[src/rtl/rv16_sub_seq.sv]
`default_nettype none
// ============================================================================
// rv16_sub_seq : multi-word subtract sequencer, one DATA-bit word per cycle
//                through an external subtract unit, LSW first, borrow chained.
// Optional: SUB_SEQ_FLAGS_EN adds zero/neg/ovf result flags.
// Rev 1.0
// ============================================================================
module rv16_sub_seq #(
  parameter int DATA  = 16,
  parameter int WORDS = 2
) (
  input  logic                  clk,
  input  logic                  rst,
  input  logic                  in_valid,
  output logic                  in_ready,
  input  logic [DATA*WORDS-1:0] rs1_in,
  input  logic [DATA*WORDS-1:0] rs2_in,
  input  logic                  bin_in,
  input  logic [3:0]            tag_in,
  output logic [DATA-1:0]       sub_a,
  output logic [DATA-1:0]       sub_b,
  output logic                  sub_bin,
  input  logic [DATA-1:0]       sub_diff,
  input  logic                  sub_bout,
  output logic                  out_valid,
  input  logic                  out_ready,
  output logic [DATA*WORDS-1:0] rd_out,
  output logic                  bout,
  output logic [3:0]            tag_out
`ifdef SUB_SEQ_FLAGS_EN
  ,
  output logic                  zero_out,
  output logic                  neg_out,
  output logic                  ovf_out
`endif
);

  localparam int W    = DATA * WORDS;
  localparam int IDXW = (WORDS > 1) ? $clog2(WORDS) : 1;
  localparam logic [IDXW-1:0] C_LAST_IDX = IDXW'(WORDS - 1);

  typedef enum logic [1:0] {
    S_IDLE = 2'd0,
    S_RUN  = 2'd1,
    S_DONE = 2'd2
  } state_t;

  state_t          r_state;
  logic [W-1:0]    r_rs1;
  logic [W-1:0]    r_rs2;
  logic            r_borrow;
  logic [IDXW-1:0] r_idx;
  logic [IDXW-1:0] w_sel;

  assign in_ready  = (r_state == S_IDLE);
  assign out_valid = (r_state == S_DONE);

  // Outside RUN the subtract unit sees latched word 0 and a zero borrow.
  assign w_sel   = (r_state == S_RUN) ? r_idx : '0;
  assign sub_a   = r_rs1[w_sel*DATA +: DATA];
  assign sub_b   = r_rs2[w_sel*DATA +: DATA];
  assign sub_bin = (r_state == S_RUN) ? r_borrow : 1'b0;

  always_ff @(posedge clk) begin
    if (rst) begin
      r_state  <= S_IDLE;
      r_rs1    <= '0;
      r_rs2    <= '0;
      r_borrow <= 1'b0;
      r_idx    <= '0;
      rd_out   <= '0;
      bout     <= 1'b0;
      tag_out  <= 4'd0;
    end else begin
      case (r_state)
        S_IDLE: begin
          if (in_valid) begin
            r_rs1    <= rs1_in;
            r_rs2    <= rs2_in;
            r_borrow <= bin_in;
            tag_out  <= tag_in;
            r_idx    <= '0;
            r_state  <= S_RUN;
          end
        end
        S_RUN: begin
          rd_out[r_idx*DATA +: DATA] <= sub_diff;
          r_borrow <= sub_bout;
          if (r_idx == C_LAST_IDX) begin
            bout    <= sub_bout;
            r_idx   <= '0;
            r_state <= S_DONE;
          end else begin
            r_idx <= r_idx + IDXW'(1);
          end
        end
        S_DONE: begin
          if (out_ready) begin
            r_state <= S_IDLE;
          end
        end
        default: r_state <= S_IDLE;
      endcase
    end
  end

`ifdef SUB_SEQ_FLAGS_EN
  // Flags qualified by out_valid so they read 0 out of reset and while busy.
  assign zero_out = out_valid & (rd_out == '0);
  assign neg_out  = out_valid & rd_out[W-1];
  assign ovf_out  = out_valid & (r_rs1[W-1] != r_rs2[W-1]) & (rd_out[W-1] != r_rs1[W-1]);
`endif

endmodule
`default_nettype wire

[config.mk]
export PLATFORM = ihp-sg13g2
export DESIGN_NAME = rv16_sub_seq
export DESIGN_NICKNAME = d
export VERILOG_FILES = /design/src/rtl/rv16_sub_seq.sv
export SDC_FILE = /design/constraint.sdc
export NUM_CORES = 1
export LEC_CHECK = 0
export BUFFER_PORTS_ARGS = -buffer_cell sg13g2_buf_2
export CORE_MARGIN = 24
export CORE_UTILIZATION = 53
export CTS_CLUSTER_SIZE = 7
export DETAILED_ROUTE_END_ITERATION = 8
export GPL_TIMING_DRIVEN = 0
export PLACE_DENSITY = 0.82
export SLEW_MARGIN = 20
export SYNTH_ARGS = -nofsm -noshare
export SYNTH_HDL_FRONTEND = slang
export SYNTH_SLANG_ARGS = --single-unit
[constraint.sdc]
create_clock -name clk -period 1.3 [get_ports clk]
set_clock_uncertainty 0.1 [all_clocks]
set_input_delay 0.195 -clock clk [delete_from_list [all_inputs] [get_ports clk]]
set_output_delay 0.195 -clock clk [all_outputs]
set_load 0.01 [all_outputs]
==> out/qor.yml, run 1 <==
clockBufferDepth: 2
cpLargestDelayFamily: "buffers and inverters"
grt_pass1_wl_mm: 47.4
synth-seq-cells: 105
syn_avg_cell_area_um2: 18.2
setup_viol: 92
worstPathRequired_ps: 1000
violations: "max-fanout violations, negative setup slack"
reg2reg_from: "r_state[1]"
drv_fanout: 1
wl_per_cell_um: 40.8
dieArea_um2: 33200
netlist_area_um2: 9560
fin_nets: 1072
grt_setup_unrepaired: "yes"
htree_levels: 4
setup_slack_ps: -269
drv_slew: 0
via_count: 6926
finalCritPeriodShare: 1.21
hold_path_class: "in -> reg"
cts_tree: "done"
fmaxAchievable_mhz: 637
io_buffers: 159
synth_cells: 525
worstSkewPairLatency_ps: 350
drtAntennaViolNets: 0
cp_num_buf_inv: 4
status: "complete, but fails checks"
cp-end-kind: "output pin"
cp_slowest_cell: "dfrbpq_2"
initial_core_util: 0.556
hold_violations: 0
ys_seq_area_frac: 0.538
p_leak_nw: 300
drive_above_1_share: 0.277
numCtsBuffers: 17
peakVddDrop_uv: 5550
hold_start: "bin_in"
grt_max_degree: 17
cp-start-kind: "flip-flop"
die_width_um: 182
diodes: 0
critPathKind: "reg -> out"
ys_warn_count: 1
relSlewSlack: 0.898
crit_chain: "nand3b_1 -> buf_8 -> buf_8 -> buf_16 -> mux2_1 -> buf_2"
syn_to_final_growth_pct: 64.0
drc: 0
startpoint: "r_idx"
grt_usage: 0.128
drt-total-wl_mm: 40.2
grt_antenna_before_repair: 0
drtIter0Drc: 907
cts.root.buffer_cell: "buf_4"
drv_cap: 0
grt_overflow: 0
fp.dieH_um: 182
gp_congestion: 0.557
drtPass1Iterations: 5
synth_top_area_share: 0.538
final_cell_count_no_fill: 987
yosys-top-cells-area: "dfrbpq_1, a21oi_1, nand3_1, o21ai_1, mux2_1"
tap-cell-count: 0
max_stage_delay_ps: 220
dpl_cell_area_um2: 12100
synth_cell_types: 23
rows: 34
synth.largest_area_cell: "dfrbpq_1"
placedCellCount: 841
pre_cts_ws_ps: -264
cts.sinks: 105
cp_max_fo: 8
io_pins: 162
finalCriticalPeriod_ps: 1570
cp.arrival_ps: 1270
tightest_slew_ps: 255
via_per_inst: 7.02
core-area_um2: 17200
final_area_um2: 15700
grt_pass1_vias: 6046
power_density_nw_per_um2: 523
detailed_place_hpwl_mm: 20.8
cpMostUsedCell: "buf_8"
num-fill-cells: 365
clk_pin_slew_ps: 40
through the flow:
step | power, mW | TNS (ps) | hold WS (ps) | utilization
2_1_floorplan | 5.22 | 0 | 166 | -
3_3_place_gp | 5.53 | 0 | 179 | 0.683
3_5_place_dp | 5.61 | -5260 | 179 | 0.706
4_1_cts | 7.64 | -6920 | 24.0 | 0.854
5_1_grt | 8.38 | -14970 | 65.8 | 0.911
6_report | 8.21 | -10270 | 74.4 | 0.911
where the power goes:
part,switching (mW),internal (mW),total (mW)
Clock,0.935,0.949,1.88
Sequential,0.0870,4.59,4.67
Combinational,0.736,0.916,1.65
final timing paths:
| kind | end | slack, ps | cells past startpoint |
|---|---|---|---|
| setup / recovery | sub_b[14] | -270 | 6 |
| hold / removal | r_borrow | 70 | 3 |
| setup reg to reg | r_rs2[17] | -120 | 11 |
| hold reg to reg | r_rs2[20] | 210 | 2 |
cells in the final DEF, fill, tap and decap left out, drive strengths merged, types with 2 or more instances in the layout:
| cell type | n |
|---|---|
| nand3b | 17 |
| mux2 | 33 |
| o21ai | 85 |
| dfrbpq | 105 |
| nand2 | 17 |
| inv | 10 |
| or2 | 2 |
| nand3 | 85 |
| tiehi | 105 |
| nor2 | 2 |
| a21oi | 104 |
| buf | 327 |
| dlygate4sd3 | 86 |
| nor3 | 2 |
| nand2b | 3 |
| nor2b | 2 |
metal layers:
layer / share of wire / wire length [um] / vias up / track usage
Metal1: - / - / 2787 / -
Metal2: 0.46 / 18500 / 3350 / 0.344
Metal3: 0.38 / 15200 / 766 / 0.179
Metal4: 0.16 / 6410 / 23 / 0.00844
Metal5: 0.0034 / 135 / - / 0
flip-flops by register name, summed over array words and instances (netlist names):
register / cells
r_rs1: 32
tag_out: 4
r_state: 2
r_borrow: 1
r_idx: 1
rd_out: 32
bout: 1
r_rs2: 32
synthesized netlist by cell type, drive strengths merged:
| cell | count |
|---|---|
| and2 | 1 |
| or2 | 2 |
| nand3b | 17 |
| dfrbpq | 105 |
| mux2 | 33 |
| a21oi | 104 |
| nand2 | 17 |
| nand3 | 85 |
| buf | 62 |
| nor4 | 1 |
| tiehi | 1 |
| inv | 3 |
| nor2 | 2 |
| nor3 | 2 |
| nor2b | 2 |
| o21ai | 85 |
| nand2b | 3 |
worst register-to-register path: cells and delay by family (launching register included):
family / cells / stage delay [ps]
AO/OA/AOI/OAI: 1 / 180
buffers and inverters: 8 / 590
flip-flops: 1 / 190
AND/OR/NAND/NOR: 2 / 200
area by class of cell:
cell class | count | area [um2] | share of cell area
plain buffers | 55 | 978 | 0.0624
clock buffers | 17 | 392 | 0.0250
clock inverters | 7 | 38.1 | 0.00243
inverters | 3 | 47.2 | 0.00301
multi-input cells | 354 | 3600 | 0.230
flip-flops and latches | 105 | 5150 | 0.328
tie cells | 105 | 762 | 0.0486
repair buffers | 341 | 4710 | 0.301
cell families (layout without fill, tap and decap cells):
| group | count (synthesis) | in the layout | share of synthesized area |
|---|---|---|---|
| flip-flops | 105 | 105 | 0.538 |
| AND/OR/NAND/NOR | 132 | 132 | 0.128 |
| multiplexers | 33 | 33 | 0.0626 |
| other | 1 | 105 | 0.000759 |
| buffers and inverters | 65 | 423 | 0.0911 |
| AO/OA/AOI/OAI | 189 | 189 | 0.179 |
repair_timing:
| action | CTS | global route |
|---|---|---|
| setup buffers | 20 | 24 |
| pin swaps | 7 | 96 |
| resized for setup | 68 | 99 |
| hold buffers | 86 | 0 |
| endpoints found under the setup margin | 51 | 118 |
| hold endpoints to repair | 103 | 0 |
No activity file was read; power rests on OpenSTA's default activity.
==> run 2: changes to the inputs <==
CORE_UTILIZATION = 57   (was 53)
PLACE_DENSITY = 0.87   (was 0.82)
TNS_END_PERCENT = 20   (was not set)
clock period = 1.9 ns   (was 1.3 ns; I/O delays follow)
==> run 2 against run 1 <==
Sequential power fell by 32%. Register-to-register slack improved by 420 ps. The run ends with max-fanout violations unresolved. Flip-flop and latch count did not move. Global-route usage fell by 2.2 points. Largest cell class is now sequential cells. Combinational power fell by 60%. Die area fell by 5.2%. Non-clock buffer count fell by 111. Clock power fell by 37%. Sequential share of layout area rose by 7.5 points. Cell count fell by 11%.
==> out/qor.yml, run 2 (synthesis results as in run 1) <==
status: "complete, but fails checks"  # unchanged
violations: "max-fanout violations"  # was max-fanout violations, negative setup slack
cpMostUsedCell: "buf_2"  # was buf_8
max_stage_delay_ps: 200  # was 220 ps
grt_antenna_before_repair: 0  # unchanged
tap-cell-count: 0  # unchanged
drtAntennaViolNets: 0  # unchanged
io_pins: 162  # unchanged
grt_max_degree: 17  # unchanged
detailed_place_hpwl_mm: 20.4  # was 20.8 mm
grt_setup_unrepaired: "no"  # was yes
htree_levels: 4  # unchanged
p_total_mw: 5.02  # was 8.21 mW
hold_violations: 0  # unchanged
clkPwrFrac: 0.235  # was 0.229
combPwrFrac: 0.131  # was 0.201
final_area_um2: 12800  # was 15700 um2
grt_pass1_wl_mm: 36.7  # was 47.4 mm
worstSkewPairLatency_ps: 340  # was 350 ps
cp_slowest_cell: "mux2_1"  # was dfrbpq_2
cts.root.buffer_cell: "buf_4"  # unchanged
drive_above_1_share: 0.253  # was 0.277
via_count: 5206  # was 6926
via_per_inst: 5.94  # was 7.02
drv_slew: 0  # unchanged
crit_chain: "buf_2 -> nand3b_1 -> buf_2 -> buf_4 -> buf_2 -> mux2_1 -> buf_2"  # was nand3b_1 -> buf_8 -> buf_8 -> buf_16 -> mux2_1 -> buf_2
cp-start-kind: "flip-flop"  # unchanged
fmaxAchievable_mhz: 572
drtIter0Drc: 388  # was 907
drc: 0  # unchanged
p_seq_frac: 0.634  # was 0.569
wl_per_cell_um: 29.2  # was 40.8 um
drt-total-wl_mm: 25.6  # was 40.2 mm
clk_pin_slew_ps: 40  # about the same
hold_path_class: "in -> reg"  # unchanged
cts.sinks: 105  # unchanged
switching_share: 0.186  # was 0.214
cp_max_fo: 8  # unchanged
finalCriticalPeriod_ps: 1750
final_common_cell: "buf_2"  # unchanged
fp.dieH_um: 178  # was 182 um
syn_to_final_growth_pct: 33.5  # was 64.0%
initial_core_util: 0.594  # was 0.556
rows: 33  # was 34
power.internal_mw: 4.09  # was 6.45 mW
diodes: 0  # unchanged
setup_tns_ps: 0  # was -10270 ps
post-cts-setup-buffer-count: 0  # was 20
cp.arrival_ps: 1360  # was 1270 ps
fin_nets: 961  # was 1072
cts_tree: "done"  # unchanged
dpl_cell_area_um2: 12100  # unchanged
power_density_nw_per_um2: 394  # was 523 nW/um2
io_buffers: 159  # unchanged
drtPass1Iterations: 4  # was 5
r2r_slack_ps: 300  # was -120 ps
final_cell_mix: "buf_2, dfrbpq_1, tiehi"  # was buf_2, tiehi, dfrbpq_1
gp_congestion: 0.571  # was 0.557
tightest_slew_ps: 272  # was 255 ps
largestRegisters: "r_rs1: 32 flops, r_rs2: 32 flops, rd_out: 32 flops"  # unchanged
worstPathRequired_ps: 1510  # was 1000 ps
grt_pass1_vias: 5067  # was 6046
p_leak_nw: 304  # was 300 nW
drv_fanout: 1  # unchanged
critPathKind: "reg -> out"  # unchanged
dieArea_um2: 31500  # was 33200 um2
finalCritPeriodShare: 0.920
numCtsBuffers: 17  # unchanged
cp-end-kind: "output pin"  # unchanged
setup_viol: 0  # was 92
peakVddDrop_uv: 5150  # was 5550 uV
core-area_um2: 16100  # was 17200 um2
switchingPower_uw: 932  # was 1.76 mW
relSlewSlack: 0.892  # was 0.898
die_width_um: 178  # was 182 um
drv_cap: 0  # unchanged
grt_overflow: 0  # unchanged
clockBufferDepth: 2  # unchanged
grt_usage: 0.106  # was 0.128
-- run 2: changes by cell type in the layout (fill, tap and decap cells not counted), moves of 3 or more --
cell / previous run / this run
dlygate4sd3_1: 86 / 11
a21oi_2: 8 / 0
dfrbpq_2: 3 / 0
buf_8: 48 / 28
dfrbpq_1: 102 / 105
buf_16: 31 / 2
buf_4: 3 / 11
buf_2: 175 / 179
a21oi_1: 96 / 104
-- run 2: per-stage QoR --
step	util	worst slack [ps]	hold slack (ps)	cells
after CTS	0.781	11.9	2.27	865
after detailed placement	0.754	348	190	841
after global routing	0.792	48.4	0.416	876
after floorplan	-	797	166	629
final	0.792	152	17.9	876
after global placement	0.730	620	180	788
-- run 2: cell type report --
type,instances,area [um2]
Multi-Input combinational cell,354,3540
Tie cell,105,762
Sequential cell,105,5140
Clock inverter,7,38.1
Inverter,3,47.2
Fill cell,649,3350
Clock buffer,17,392
Buffer,62,824
Timing Repair Buffer,223,2010
-- run 2: final timing paths --
check                   from         to  cells after the start
setup / recovery       r_idx  sub_a[13]                      7
hold reg to reg     r_borrow   r_borrow                      2
setup reg to reg  r_state[1]  r_rs2[16]                     10
hold / removal     rs2_in[4]   r_rs2[4]                      3
-- run 2: repair_timing --
item                                    in CTS  in global routing
resized for setup                            0                  4
endpoints found under the setup margin       0                 23
endpoints found under the hold margin        0                 11
hold buffers                                 0                 11
-- run 2: metal layers --
metal | global-route usage | routed length [um] | vias up | share of wire
Metal1 | - | - | 2561 | -
Metal2 | 0.275 | 13700 | 2440 | 0.53
Metal3 | 0.156 | 10500 | 202 | 0.41
Metal4 | 0.00519 | 1410 | 3 | 0.055
Metal5 | 0 | 10 | - | 0.00039
-- run 2: power by group through the flow --
| stage | Clock [mW] | Sequential [mW] | Combinational (mW) |
|---|---|---|---|
| final | 1.18 | 3.18 | 0.658 |
| after global placement | 0 | 3.21 | 0.569 |
| after global routing | 1.28 | 3.19 | 0.709 |
| after detailed placement | 0 | 3.21 | 0.624 |
| after CTS | 1.20 | 3.18 | 0.630 |
| after floorplan | 0 | 3.21 | 0.364 |
-- run 2: critical path, delay by kind of cell (launching register included) --
family                 cells  cell delay (ps)
buffers and inverters      5              600
multiplexers               1              200
flip-flops                 1              170
AND/OR/NAND/NOR            1               60
